$ cat config.mk
export PLATFORM = asap7
export DESIGN_NAME = spi_slave_rx_flat
export DESIGN_NICKNAME = d
export VERILOG_FILES = /design/src/rtl/spi_slave_rx_pkg.sv /design/src/rtl/spi_slave_rx_if.sv /design/src/rtl/spi_slave_rx_edge_sync.sv /design/src/rtl/spi_slave_rx.sv /design/src/flat_wrapper.sv
export SDC_FILE = /design/constraint.sdc
export NUM_CORES = 1
export LEC_CHECK = 0
export ABC_CLOCK_PERIOD_IN_PS = 450
export BUFFER_PORTS_ARGS = -buffer_cell BUFx2_ASAP7_75t_R
export CAP_MARGIN = 10
export CORE_MARGIN = 0.5
export CORE_UTILIZATION = 60
export CORNER = WC
export DETAILED_ROUTE_END_ITERATION = 10
export PLACE_DENSITY = 0.82
export SYNTH_ARGS = -nofsm -noshare
export SYNTH_HDL_FRONTEND = slang
export SYNTH_HIERARCHICAL = 1
export SYNTH_MINIMUM_KEEP_SIZE = 0
export SYNTH_SLANG_ARGS = --single-unit
export TNS_END_PERCENT = 1
$ cat constraint.sdc
# times in ps, capacitances in fF
create_clock -name clk -period 450 [get_ports clk]
set_input_delay 67.5 -clock clk [delete_from_list [all_inputs] [get_ports clk]]
set_output_delay 67.5 -clock clk [all_outputs]
set_load 0.5 [all_outputs]
$ cat src/rtl/spi_slave_rx_pkg.sv
// Shared definitions for the SPI receive slave: frame length, FSM encoding, sync settling.
// Build option: SPI_RX_GLITCH_FILTER_EN adds a 3-tap majority filter on sclk/sync_n.
package spi_slave_rx_pkg;

    localparam int SPI_LEN_DEF = 24;
    localparam int CNT_W_DEF   = 5;

`ifdef SPI_RX_GLITCH_FILTER_EN
    localparam bit GLITCH_FILTER_EN = 1'b1;
    localparam int CLK_SCLK_RATIO   = 6;
    localparam int SETTLE_CYC       = 6;
`else
    localparam bit GLITCH_FILTER_EN = 1'b0;
    localparam int CLK_SCLK_RATIO   = 4;
    localparam int SETTLE_CYC       = 4;
`endif

    typedef enum logic [1:0] {
        WAIT_IDLE = 2'd0,
        IDLE      = 2'd1,
        SHIFT     = 2'd2
    } state_t;

endpackage

$ cat src/rtl/spi_slave_rx_if.sv
// SPI wire side plus received-word side of the receive slave, bundled as one interface.
interface spi_slave_rx_if
    import spi_slave_rx_pkg::*;
#(
    parameter int SPI_LEN = SPI_LEN_DEF
);
    logic               sclk;
    logic               din;
    logic               sync_n;
    logic [SPI_LEN-1:0] data_out;
    logic               data_valid;
    logic               frame_err;
    logic               busy;

    modport slave (
        input  sclk, din, sync_n,
        output data_out, data_valid, frame_err, busy
    );

    modport master (
        output sclk, din, sync_n,
        input  data_out, data_valid, frame_err, busy
    );
endinterface

$ cat src/rtl/spi_slave_rx_edge_sync.sv
// Two-flop synchroniser with optional 3-tap majority filter and rise/fall detect.
// Flops reset to 1 so an idle-high line produces no edge on reset release.
module spi_edge_sync #(
    parameter bit FILTER_EN = 1'b0,
    parameter bit EDGE_EN   = 1'b1
) (
    input  logic clk,
    input  logic rst,
    input  logic i_d,
    output logic o_q,
    output logic o_rise,
    output logic o_fall
);
    logic r_s1;
    logic r_s2;

    always_ff @(posedge clk or posedge rst) begin
        if (rst) begin
            r_s1 <= 1'b1;
            r_s2 <= 1'b1;
        end else begin
            r_s1 <= i_d;
            r_s2 <= r_s1;
        end
    end

    generate
        if (FILTER_EN) begin : g_filt
            logic r_t1;
            logic r_t2;

            always_ff @(posedge clk or posedge rst) begin
                if (rst) begin
                    r_t1 <= 1'b1;
                    r_t2 <= 1'b1;
                end else begin
                    r_t1 <= r_s2;
                    r_t2 <= r_t1;
                end
            end

            // Majority is combinational so the filter costs exactly one cycle of latency.
            assign o_q = (r_s2 & r_t1) | (r_s2 & r_t2) | (r_t1 & r_t2);
        end else begin : g_nofilt
            assign o_q = r_s2;
        end

        if (EDGE_EN) begin : g_edge
            logic r_hist;

            always_ff @(posedge clk or posedge rst) begin
                if (rst) r_hist <= 1'b1;
                else     r_hist <= o_q;
            end

            assign o_rise = ~r_hist &  o_q;
            assign o_fall =  r_hist & ~o_q;
        end else begin : g_noedge
            assign o_rise = 1'b0;
            assign o_fall = 1'b0;
        end
    endgenerate
endmodule

$ cat src/rtl/spi_slave_rx.sv
// SPI receive slave: oversampled sclk/din/sync_n, MSB-first word capture with bit-count check.
// Build option: SPI_RX_GLITCH_FILTER_EN (glitch filter on sclk/sync_n, +1 cycle latency).
//   state     | meaning
//   WAIT_IDLE | after reset, wait for a settled, high sync_n
//   IDLE      | waiting for sync_n fall
//   SHIFT     | shifting bits on sclk fall until sync_n rise
module spi_slave_rx
    import spi_slave_rx_pkg::*;
#(
    parameter int SPI_LEN = SPI_LEN_DEF,
    parameter int CNT_W   = CNT_W_DEF
) (
    input  logic                 clk,
    input  logic                 rst,
    spi_slave_rx_if.slave        bus
);
    localparam logic [CNT_W-1:0] CNT_FULL = CNT_W'(SPI_LEN);
    localparam logic [CNT_W-1:0] CNT_SAT  = CNT_W'(SPI_LEN + 1);
    localparam logic [2:0]       SETTLE_INIT = 3'(SETTLE_CYC);

    logic w_sclk_lvl_unused, w_sclk_rise_unused, w_sclk_fall;
    logic w_sync_q, w_sync_rise, w_sync_fall;
    logic w_din_q, w_din_rise_unused, w_din_fall_unused;

    spi_edge_sync #(.FILTER_EN(GLITCH_FILTER_EN), .EDGE_EN(1'b1)) u_sync_sclk (
        .clk(clk), .rst(rst), .i_d(bus.sclk),
        .o_q(w_sclk_lvl_unused), .o_rise(w_sclk_rise_unused), .o_fall(w_sclk_fall)
    );

    spi_edge_sync #(.FILTER_EN(GLITCH_FILTER_EN), .EDGE_EN(1'b1)) u_sync_sync (
        .clk(clk), .rst(rst), .i_d(bus.sync_n),
        .o_q(w_sync_q), .o_rise(w_sync_rise), .o_fall(w_sync_fall)
    );

    spi_edge_sync #(.FILTER_EN(1'b0), .EDGE_EN(1'b0)) u_sync_din (
        .clk(clk), .rst(rst), .i_d(bus.din),
        .o_q(w_din_q), .o_rise(w_din_rise_unused), .o_fall(w_din_fall_unused)
    );

    state_t             r_state, w_state_nxt;
    logic [CNT_W-1:0]   r_cnt, w_cnt_nxt;
    logic [SPI_LEN-1:0] r_shift, w_shift_nxt;
    logic [SPI_LEN-1:0] r_data, w_data_nxt;
    logic               r_dv, w_dv_nxt;
    logic               r_fe, w_fe_nxt;
    logic [2:0]         r_settle;

    // Reset-preset sync flops read as "idle high" until real line values have flushed through.
    always_ff @(posedge clk or posedge rst) begin
        if (rst)                  r_settle <= SETTLE_INIT;
        else if (r_settle != 3'd0) r_settle <= r_settle - 3'd1;
    end

    always_ff @(posedge clk or posedge rst) begin
        if (rst) begin
            r_state <= WAIT_IDLE;
            r_cnt   <= '0;
            r_shift <= '0;
            r_data  <= '0;
            r_dv    <= 1'b0;
            r_fe    <= 1'b0;
        end else begin
            r_state <= w_state_nxt;
            r_cnt   <= w_cnt_nxt;
            r_shift <= w_shift_nxt;
            r_data  <= w_data_nxt;
            r_dv    <= w_dv_nxt;
            r_fe    <= w_fe_nxt;
        end
    end

    always_comb begin
        w_state_nxt = r_state;
        w_cnt_nxt   = r_cnt;
        w_shift_nxt = r_shift;
        w_data_nxt  = r_data;
        w_dv_nxt    = 1'b0;
        w_fe_nxt    = 1'b0;
        unique case (r_state)
            WAIT_IDLE: begin
                if (r_settle == 3'd0 && w_sync_q) w_state_nxt = IDLE;
            end
            IDLE: begin
                if (w_sync_fall) begin
                    w_cnt_nxt   = '0;
                    w_shift_nxt = '0;
                    w_state_nxt = SHIFT;
                end
            end
            SHIFT: begin
                if (w_sclk_fall) begin
                    w_shift_nxt = {r_shift[SPI_LEN-2:0], w_din_q};
                    if (r_cnt != CNT_SAT) w_cnt_nxt = r_cnt + 1'b1;
                end
                // Checked against the updated count so a coincident final bit is included.
                if (w_sync_rise) begin
                    if (w_cnt_nxt == CNT_FULL) begin
                        w_data_nxt = w_shift_nxt;
                        w_dv_nxt   = 1'b1;
                    end else begin
                        w_fe_nxt   = 1'b1;
                    end
                    w_state_nxt = IDLE;
                end
            end
            default: w_state_nxt = WAIT_IDLE;
        endcase
    end

    assign bus.data_out   = r_data;
    assign bus.data_valid = r_dv;
    assign bus.frame_err  = r_fe;
    assign bus.busy       = (r_state == SHIFT);
endmodule

$ cat src/flat_wrapper.sv
// flat-port wrapper written by rule: the top's interface ports become plain ports
module spi_slave_rx_flat import spi_slave_rx_pkg::*;
#(
    parameter int SPI_LEN = SPI_LEN_DEF,
    parameter int CNT_W   = CNT_W_DEF
)
  (clk, rst, bus_sclk, bus_din, bus_sync_n, bus_data_out, bus_data_valid, bus_frame_err, bus_busy);
  spi_slave_rx_if #(.SPI_LEN(SPI_LEN)) bus_i ();
  input  logic clk;
  input  logic rst;
  input wire logic [$bits(bus_i.sclk)-1:0] bus_sclk;
  input wire logic [$bits(bus_i.din)-1:0] bus_din;
  input wire logic [$bits(bus_i.sync_n)-1:0] bus_sync_n;
  output wire logic [$bits(bus_i.data_out)-1:0] bus_data_out;
  output wire logic [$bits(bus_i.data_valid)-1:0] bus_data_valid;
  output wire logic [$bits(bus_i.frame_err)-1:0] bus_frame_err;
  output wire logic [$bits(bus_i.busy)-1:0] bus_busy;
  assign bus_i.sclk = bus_sclk;
  assign bus_i.din = bus_din;
  assign bus_i.sync_n = bus_sync_n;
  assign bus_data_out = bus_i.data_out;
  assign bus_data_valid = bus_i.data_valid;
  assign bus_frame_err = bus_i.frame_err;
  assign bus_busy = bus_i.busy;
  spi_slave_rx #(.SPI_LEN(SPI_LEN), .CNT_W(CNT_W)) u_core (.clk(clk), .rst(rst), .bus(bus_i));
endmodule
==> out/metrics.cfg, run 1 <==
[worst_setup_path]
critical_path_class = reg2reg
cp_data_required_time_ps = 508
cpLargestDelayFamily = buffers and inverters
cp-end-kind = flop
crit_chain = INVx4 -> NOR2x2 -> INVx1 -> BUFx3 -> OR3x1 -> BUFx3 -> OAI22x1
worst_path_most_repeated_cell = BUFx3
cp.arrival_ps = 496
path_buf_inv = 4
cpPeakStageDelay_ps = 105
slowest_stage = DFFASRHQNx1
worst_setup_path_start_kind = flop
crit_fanout = 26

[detailed_routing]
viasPerCell = 6.35
remaining_drc_errors = 0
first_pass_iters = 4
routed_wl_um = 731
detail-route-antenna-nets = 0
drt_iter0_markers = 59
avgRoutedWirePerCell_um = 1.52
vias = 3061

[sta]
max_freq_ghz = 2.28
holdWs_ps = 11.9
finalHoldViolCount = 0
grt_setup_unrepaired = yes
fin_crit_sh_pct = 97.4
fin_tns_setup_ps = 0
period_minus_slack_ps = 438
max-slew-margin-rel_pct = 39.6
setup_viol = 0
fin_skew_ps = 7.44
drv_slew = 0
worst_pin_slew_ps = 193

[power]
power.density_nw_per_um2 = 3840
ir_worst_vdd_mv = 1.66
p_leak_nw = 619

[floorplanning]
core_um2 = 84.3
initial_utilization_pct = 60.6
die_w_um = 10.2
num_rows = 34
die_area_um2 = 105
ios = 32
dieHeight_um = 10.2

[placement]
place_congestion = 0.535
place_hpwl_um = 525
io_buffers = 31
dp.cells = 459

[flow_run]
maxCapViolations = 0

[clock_tree]
clock-sinks = 68
cts_max_level = 3
cts_buffers = 9
cts_root_buf = BUFx2
clockBufferDepth = 2
cts_tree = done
clk_latency_ps = 93
path_clk_slew_ps = 49

[finish]
finalNonFillerCells = 482
synthToLayoutAreaGrowth_pct = 16.3
nets = 416
layout_common_cells = DFFASRHQNx1 (68), TIEHIx1 (68), BUFx2 (55)
drive_gt1_share_pct = 32.4
antenna_cells = 0
fill_cells = 428

[yosys]
avgSynthCellArea_um2 = 0.165
yosysWarnings = 36
synth_cells = 309
netlist_area_um2 = 51.1

[global_routing]
grt_use_total_pct = 9.57
grt_pass1_vias = 2782
grt_max_degree = 37
gr-total-overflow = 0
grt_pass1_wl_um = 1260

[outcome]
outcome = finished clean

[min_path]
holdCritPathClass = in2async

## tightest hold or removal path: cells and delay by family
| kind | cells | cell delay, ps |
|---|---|---|
| buf+inv | 3 | 85 |
## through the flow
stage	area, µm²	worst slack, ps	utilization (%)	power (mW)
floorplan	53.9	14.7	-	0.140
global placement	57.3	26.6	68.0	0.145
detailed placement	57.3	21.3	68.0	0.146
CTS	59.4	13.2	70.4	0.228
global route	59.4	-2.67	70.5	0.237
finish	59.4	11.7	70.5	0.228
## what timing repair did
item                                    CTS  global route
resized for setup                         0             1
setup buffers                             1             0
hold endpoints to repair                 11             0
hold buffers                              8             0
endpoints found under the setup margin    1            10
## cell type report
class | instances | area [µm²] | share of cell area [%]
inverter | 48 | 2.32 | 3.90
timing repair buffer | 52 | 4.10 | 6.90
clock buffer | 13 | 1.28 | 2.16
multi-input combinational | 164 | 20.9 | 35.2
tie | 68 | 2.97 | 5.01
tap | 68 | 1.98 | 3.34
clock inverter | 1 | 0.0729 | 0.123
sequential | 68 | 25.8 | 43.4
## power by group
group	switching [mW]	total [mW]	internal (mW)
sequential	0.00458	0.0938	0.0891
clock	0.0454	0.0825	0.0370
combinational	0.0327	0.0518	0.0187
total	0.0827	0.228	0.145
## sequential cells by signal, indices dropped and copies added, names as in the netlist
| register | count |
|---|---|
| u_core/bus.frame_err | 1 |
| u_core/r_state | 2 |
| u_core/u_sync_sclk/g_edge.r_hist | 1 |
| u_core/r_cnt | 5 |
| u_core/u_sync_sync/r_s1 | 1 |
| u_core/bus.data_valid | 1 |
| u_core/r_shift | 24 |
| u_core/u_sync_sclk/r_s1 | 1 |
| u_core/bus.data_out | 24 |
| u_core/u_sync_sync/o_q | 1 |
| u_core/u_sync_din/o_q | 1 |
| u_core/u_sync_sclk/o_q | 1 |
| u_core/u_sync_sync/g_edge.r_hist | 1 |
| u_core/r_settle | 3 |
| u_core/u_sync_din/r_s1 | 1 |
## final timing paths
| path | start | endpoint | slack [ps] | cells past startpoint |
|---|---|---|---|---|
| worst max-delay path | u_core/u_sync_sclk/o_q | u_core/r_shift[5] | 12 | 7 |
| worst max register to register | u_core/u_sync_sclk/o_q | u_core/r_shift[5] | 12 | 7 |
| min in group clk | bus_sclk | u_core/u_sync_sclk/r_s1 | 18 | 3 |
| worst min-delay path | rst | u_core/u_sync_sclk/r_s1 | 12 | 3 |
| max in group asynchronous | rst | u_core/bus.data_out[5] | 268 | 4 |
| worst min register to register | u_core/u_sync_sclk/r_s1 | u_core/u_sync_sclk/o_q | 64 | 1 |
## per-layer routing
metal  vias up  wire length, µm  GRT usage, %
M3         178              377          19.2
M6           0                0             0
M2        1686              265          22.2
M4          19               75          3.25
M7           -                0             0
M1        1178                -             -
M5           0               13          2.46
Note: power is estimated with default switching activity, not from simulation.
==> inputs of run 2 (changes only) <==
==> constraint.sdc (replaced) <==
# times in ps, capacitances in fF
create_clock -name clk -period 450 [get_ports clk]
set_input_delay 22.5 -clock clk [delete_from_list [all_inputs] [get_ports clk]]
set_output_delay 22.5 -clock clk [all_outputs]
set_load 0.5 [all_outputs]
==> out/metrics.cfg, run 2 (same netlist as run 1, synthesis figures left out) <==
[worst_setup_path]
critical_path_class = reg2reg
crit_fanout = 26  ; unchanged
cpLargestDelayFamily = simple AND/OR/NAND/NOR gates
path_buf_inv = 3  ; -1
cp_data_required_time_ps = 543  ; +36 ps
cp.arrival_ps = 524  ; +28 ps
crit_chain = INVx4 -> NOR2x2 -> INVx1 -> BUFx3 -> OR5x1 -> OR3x1 -> OA211x2
slowest_stage = DFFASRHQNx1
worst_setup_path_start_kind = flop
cp-end-kind = flop
cpPeakStageDelay_ps = 109  ; +4 ps

[power]
ir_worst_vdd_mv = 1.36  ; -18%
fin_total_pwr_mw = 0.220  ; -3.6%
power.density_nw_per_um2 = 3680  ; -4.2%
clkPwrFrac_pct = 33.8  ; -2.4 points
p_comb_share_pct = 23.2  ; +0.5 points
seqPwrFrac_pct = 43.0  ; +1.9 points
switchingPower_mw = 0.0890  ; +7.6%
intPower_mw = 0.130  ; -10%
switching_share_pct = 40.5  ; +4.2 points
p_leak_nw = 623  ; +0.69%

[sta]
fin_tns_setup_ps = 0  ; unchanged
fin_crit_sh_pct = 95.7  ; -1.7 points
setup_viol = 0  ; unchanged
finalHoldViolCount = 0  ; unchanged
drv_slew = 0  ; unchanged
worst_pin_slew_ps = 195  ; +1.61 ps
fin_skew_ps = 10.6  ; +3.12 ps
grt_setup_unrepaired = no
max_freq_ghz = 2.32  ; +1.8%
period_minus_slack_ps = 430  ; -7.86 ps
max-slew-margin-rel_pct = 39.1  ; -0.50 points

[finish]
layout_common_cells = DFFASRHQNx1 (68), TIEHIx1 (68), BUFx2 (62)
nets = 423  ; +1.7%
antenna_cells = 0  ; unchanged
synthToLayoutAreaGrowth_pct = 17.0
drive_gt1_share_pct = 33.6  ; +1.2 points

[detailed_routing]
wl_m3_um = 400  ; +6.1%
detail-route-antenna-nets = 0  ; unchanged
wl_m4_um = 69  ; -8.0%
drt_iter0_markers = 51  ; -14%
viasPerCell = 6.36  ; +0.22%
avgRoutedWirePerCell_um = 1.55  ; +2.1%
wl_m2_um = 275  ; +3.8%
routed_wl_um = 760  ; +4.0%
vias = 3125  ; +2.1%
remaining_drc_errors = 0  ; unchanged
first_pass_iters = 2  ; -2

[global_routing]
gr-total-overflow = 0  ; unchanged
grt_pass1_vias = 2817  ; +1.3%
grt_use_total_pct = 9.80  ; +0.22 points
grt_max_degree = 35  ; -5.4%
grt_pass1_wl_um = 1290  ; +2.2%

[floorplanning]
ios = 32  ; unchanged
die_w_um = 10.2  ; unchanged
num_rows = 34  ; unchanged
die_area_um2 = 105  ; unchanged
dieHeight_um = 10.2  ; unchanged
initial_utilization_pct = 60.6  ; unchanged
core_um2 = 84.3  ; unchanged

[clock_tree]
cts_max_level = 3  ; unchanged
path_clk_slew_ps = 56  ; +7 ps
cts_buffers = 9  ; unchanged
cts_root_buf = BUFx2
clock-sinks = 68  ; unchanged
cts_tree = done
clk_latency_ps = 98  ; +4 ps
clockBufferDepth = 2  ; unchanged
cts_setup_buffers = 0  ; -1

[outcome]
outcome = finished clean

[min_path]
holdCritPathClass = in2async

[placement]
place_hpwl_um = 539  ; +2.6%
place_congestion = 0.532  ; -0.56%
io_buffers = 31  ; unchanged

[flow_run]
maxCapViolations = 0  ; unchanged

==> run 2: changes by cell type in the layout (fill, tap and decap cells not counted), moves of 2 or more <==
| cell | delta |
|---|---|
| BUFx8 | -2 |
| BUFx2 | +7 |
| BUFx5 | -2 |
| BUFx6f | +2 |
| INVx3 | +3 |
==> run 2: final timing paths <==
path                                          from                      end  slack, ps  cells after the start
max in group asynchronous                      rst       u_core/r_shift[10]        246                      6
min reg2reg                u_core/u_sync_sclk/r_s1   u_core/u_sync_sclk/o_q         71                      1
max reg2reg                 u_core/u_sync_sclk/o_q          u_core/r_cnt[4]         20                      7
max                         u_core/u_sync_sclk/o_q          u_core/r_cnt[4]         20                      7
min in group clk                          bus_sclk  u_core/u_sync_sclk/r_s1         21                      5
min                                            rst   u_core/u_sync_sync/o_q         16                      5
==> run 2: cell type report <==
| type | count | area (µm²) |
|---|---|---|
| timing repair buffer | 59 | 4.67 |
| tap | 68 | 1.98 |
| inverter | 48 | 2.32 |
| fill | 401 | 24.5 |
| multi-input combinational | 164 | 20.8 |
| clock inverter | 6 | 0.481 |
| clock buffer | 10 | 0.729 |
| tie | 68 | 2.97 |
| sequential | 68 | 25.8 |
==> run 2: metrics by stage <==
step	util (%)	cells	setup slack (ps)	instance area, µm²	hold WS (ps)
after floorplan	-	372	28.5	53.9	-11.1
after global placement	68.0	459	25.9	57.3	29.3
after detailed placement	68.0	459	15.4	57.3	29.6
after CTS	70.8	491	2.51	59.7	11.6
after global routing	70.9	491	4.07	59.8	8.59
final	70.9	491	19.5	59.8	16.0
==> run 2: power by group through the flow <==
| stage | combinational [mW] | clock [mW] | sequential, mW |
|---|---|---|---|
| floorplan | 0.0416 | 0 | 0.0980 |
| global placement | 0.0479 | 0 | 0.0972 |
| detailed placement | 0.0486 | 0 | 0.0973 |
| CTS | 0.0504 | 0.0746 | 0.0944 |
| global route | 0.0537 | 0.0794 | 0.0949 |
| finish | 0.0510 | 0.0744 | 0.0945 |
==> run 2: tightest hold or removal path: cells and delay by family <==
family | cells | cell delay, ps
buffers and inverters | 5 | 140
==> run 2: per-layer routing <==
| layer | vias up | track usage [%] | share of wire [%] |
|---|---|---|---|
| M7 | - | 0 | 0 |
| M6 | 0 | 0 | 0 |
| M5 | 0 | 2.70 | 2.0 |
| M4 | 18 | 2.45 | 9.1 |
| M3 | 172 | 20.2 | 53 |
| M2 | 1741 | 22.7 | 36 |
| M1 | 1194 | - | - |
==> run 2: what timing repair did <==
action                     4_1_cts  5_1_grt
hold buffers                    16        0
hold endpoints to repair        37        0
setup endpoints to repair        0       30
resized for setup                0        5
==> inputs of run 3 (changes only) <==
--- a/config.mk
+++ b/config.mk
@@ -12,7 +12,8 @@
 export CORE_UTILIZATION = 60
 export CORNER = WC
 export DETAILED_ROUTE_END_ITERATION = 10
-export PLACE_DENSITY = 0.82
+export PLACE_DENSITY = 0.85
+export SETUP_SLACK_MARGIN = 50.0
 export SYNTH_ARGS = -nofsm -noshare
 export SYNTH_HDL_FRONTEND = slang
 export SYNTH_HIERARCHICAL = 1
==> out/metrics.cfg, run 3 (same netlist as run 1, synthesis figures left out) <==
[outcome]
outcome = finished clean

[sta]
fin_crit_sh_pct = 91.5  ; -4.1 points
fin_skew_ps = 9.25  ; -1.31 ps
max_freq_ghz = 2.43  ; +4.5%
fin_tns_setup_ps = 0  ; unchanged
period_minus_slack_ps = 412  ; -18.7 ps
setup_viol = 0  ; unchanged
worst_pin_slew_ps = 166  ; -28.5 ps
drv_slew = 0  ; unchanged
finalHoldViolCount = 0  ; unchanged
max-slew-margin-rel_pct = 48.0  ; +8.9 points
holdWs_ps = 21.6  ; +5.57 ps
grt_setup_unrepaired = yes

[detailed_routing]
wl_m2_um = 262  ; -4.7%
wl_m3_um = 410  ; +2.5%
remaining_drc_errors = 0  ; unchanged
routed_wl_um = 753  ; -0.92%
wl_m4_um = 64  ; -7.2%
vias = 3115  ; -0.32%
first_pass_iters = 2  ; unchanged
viasPerCell = 6.37  ; about the same
drt_iter0_markers = 48  ; -5.9%
detail-route-antenna-nets = 0  ; unchanged
avgRoutedWirePerCell_um = 1.54  ; -0.52%

[global_routing]
grt_max_degree = 37  ; +5.7%
grt_pass1_wl_um = 1270  ; -1.2%
gr-total-overflow = 0  ; unchanged
grt_use_total_pct = 9.83  ; +0.038 points
grt_pass1_vias = 2833  ; +0.57%

[finish]
antenna_cells = 0  ; unchanged
seq_area_um2 = 25.8  ; unchanged
layout_common_cells = DFFASRHQNx1 (68), TIEHIx1 (68), BUFx2 (61)
drive_gt1_share_pct = 33.5  ; -0.078 points
synthToLayoutAreaGrowth_pct = 17.1  ; about the same
final_util_pct = 71.0  ; about the same
fill_cells = 426  ; +6.2%
multi_input_area_um2 = 20.8  ; unchanged
nets = 423  ; unchanged

[worst_setup_path]
critical_path_class = reg2reg
worst_setup_path_start_kind = flop
crit_fanout = 24  ; -7.7%
cp-end-kind = flop
cp_data_required_time_ps = 514  ; -29 ps
cp.arrival_ps = 476  ; -48 ps
crit_chain = INVx4 -> NOR2x2 -> INVx3 -> OR5x1 -> BUFx6f -> AO211x2 -> OAI21x1
cpPeakStageDelay_ps = 106  ; -3 ps
slowest_stage = DFFASRHQNx1

[floorplanning]
dieHeight_um = 10.2  ; unchanged
num_rows = 34  ; unchanged
die_area_um2 = 105  ; unchanged
core_um2 = 84.3  ; unchanged
die_w_um = 10.2  ; unchanged
ios = 32  ; unchanged
initial_utilization_pct = 60.6  ; unchanged

[clock_tree]
clock-sinks = 68  ; unchanged
cts_root_buf = BUFx2
cts_buffers = 9  ; unchanged
cts_tree = done
clockBufferDepth = 2  ; unchanged
path_clk_slew_ps = 51  ; -5 ps
clk_latency_ps = 96  ; about the same
cts_max_level = 3  ; unchanged
cts_resized = 0  ; unchanged

[placement]
place_hpwl_um = 536  ; -0.56%
io_buffers = 31  ; unchanged
place_congestion = 0.532  ; -0.13%

[power]
ir_worst_vdd_mv = 1.86  ; +37%
power.density_nw_per_um2 = 3820  ; +3.8%
p_leak_nw = 625  ; +0.36%

[flow_run]
maxCapViolations = 0  ; unchanged

[min_path]
holdCritPathClass = in2async

[run 3: layout make-up]
cell class                      count  area share, %
Tie cell                           68           4.97
Multi-Input combinational cell    164           34.9
Clock buffer                       11           1.78
Sequential cell                    68           43.1
Timing Repair Buffer               59           7.65
Clock inverter                      3          0.414
Inverter                           48           3.92
Tap cell                           68           3.31
[run 3: critical path: cells and delay by family, from the launching register on]
| kind | cells | cell delay [ps] |
|---|---|---|
| AOI/OAI and AO/OA | 2 | 56 |
| buffers and inverters | 3 | 95 |
| DFF | 1 | 106 |
| and+or+nand+nor | 2 | 121 |
[run 3: layer usage]
layer	GRT usage, %	part of all wire [%]	vias to the layer above
M4	2.97	8.5	20
M3	20.7	54	165
M2	21.4	35	1738
M7	0	0	-
M5	3.20	2.1	0
M1	-	-	1192
M6	0	0	0
[run 3: repair_timing]
action | CTS | global route
hold buffers | 16 | 0
setup buffers | 1 | 0
hold endpoints to repair | 46 | 0
setup endpoints to repair | 24 | 26
[run 3: report_power, final]
part / internal (mW) / total, mW / switching, mW / leakage, nW
Clock: 0.0329 / 0.0816 / 0.0487 / 20.9
Combinational: 0.0196 / 0.0529 / 0.0328 / 476
Sequential: 0.0891 / 0.0940 / 0.00481 / 129
[run 3: path summary, 6_finish.rpt]
kind,start,to,slack (ps),cells after the start
max,u_core/u_sync_sclk/o_q,u_core/bus.data_out[20],38,7
min,rst,u_core/u_sync_sync/g_edge.r_hist,22,5
max reg2reg,u_core/u_sync_sclk/o_q,u_core/bus.data_out[20],38,7
min reg2reg,u_core/u_sync_sclk/r_s1,u_core/u_sync_sclk/o_q,65,1
max in group asynchronous,rst,u_core/bus.data_out[9],242,6
min in group clk,bus_sclk,u_core/u_sync_sclk/r_s1,26,5
[run 3: per-stage QoR]
step	area, µm²	setup slack [ps]	instances	total power, mW
finish	59.8	38.2	489	0.228
global route	59.8	25.2	489	0.236
CTS	59.8	38.8	489	0.228
detailed placement	57.3	46.8	458	0.147
global placement	57.3	51.9	458	0.146
floorplan	53.9	42.7	372	0.140
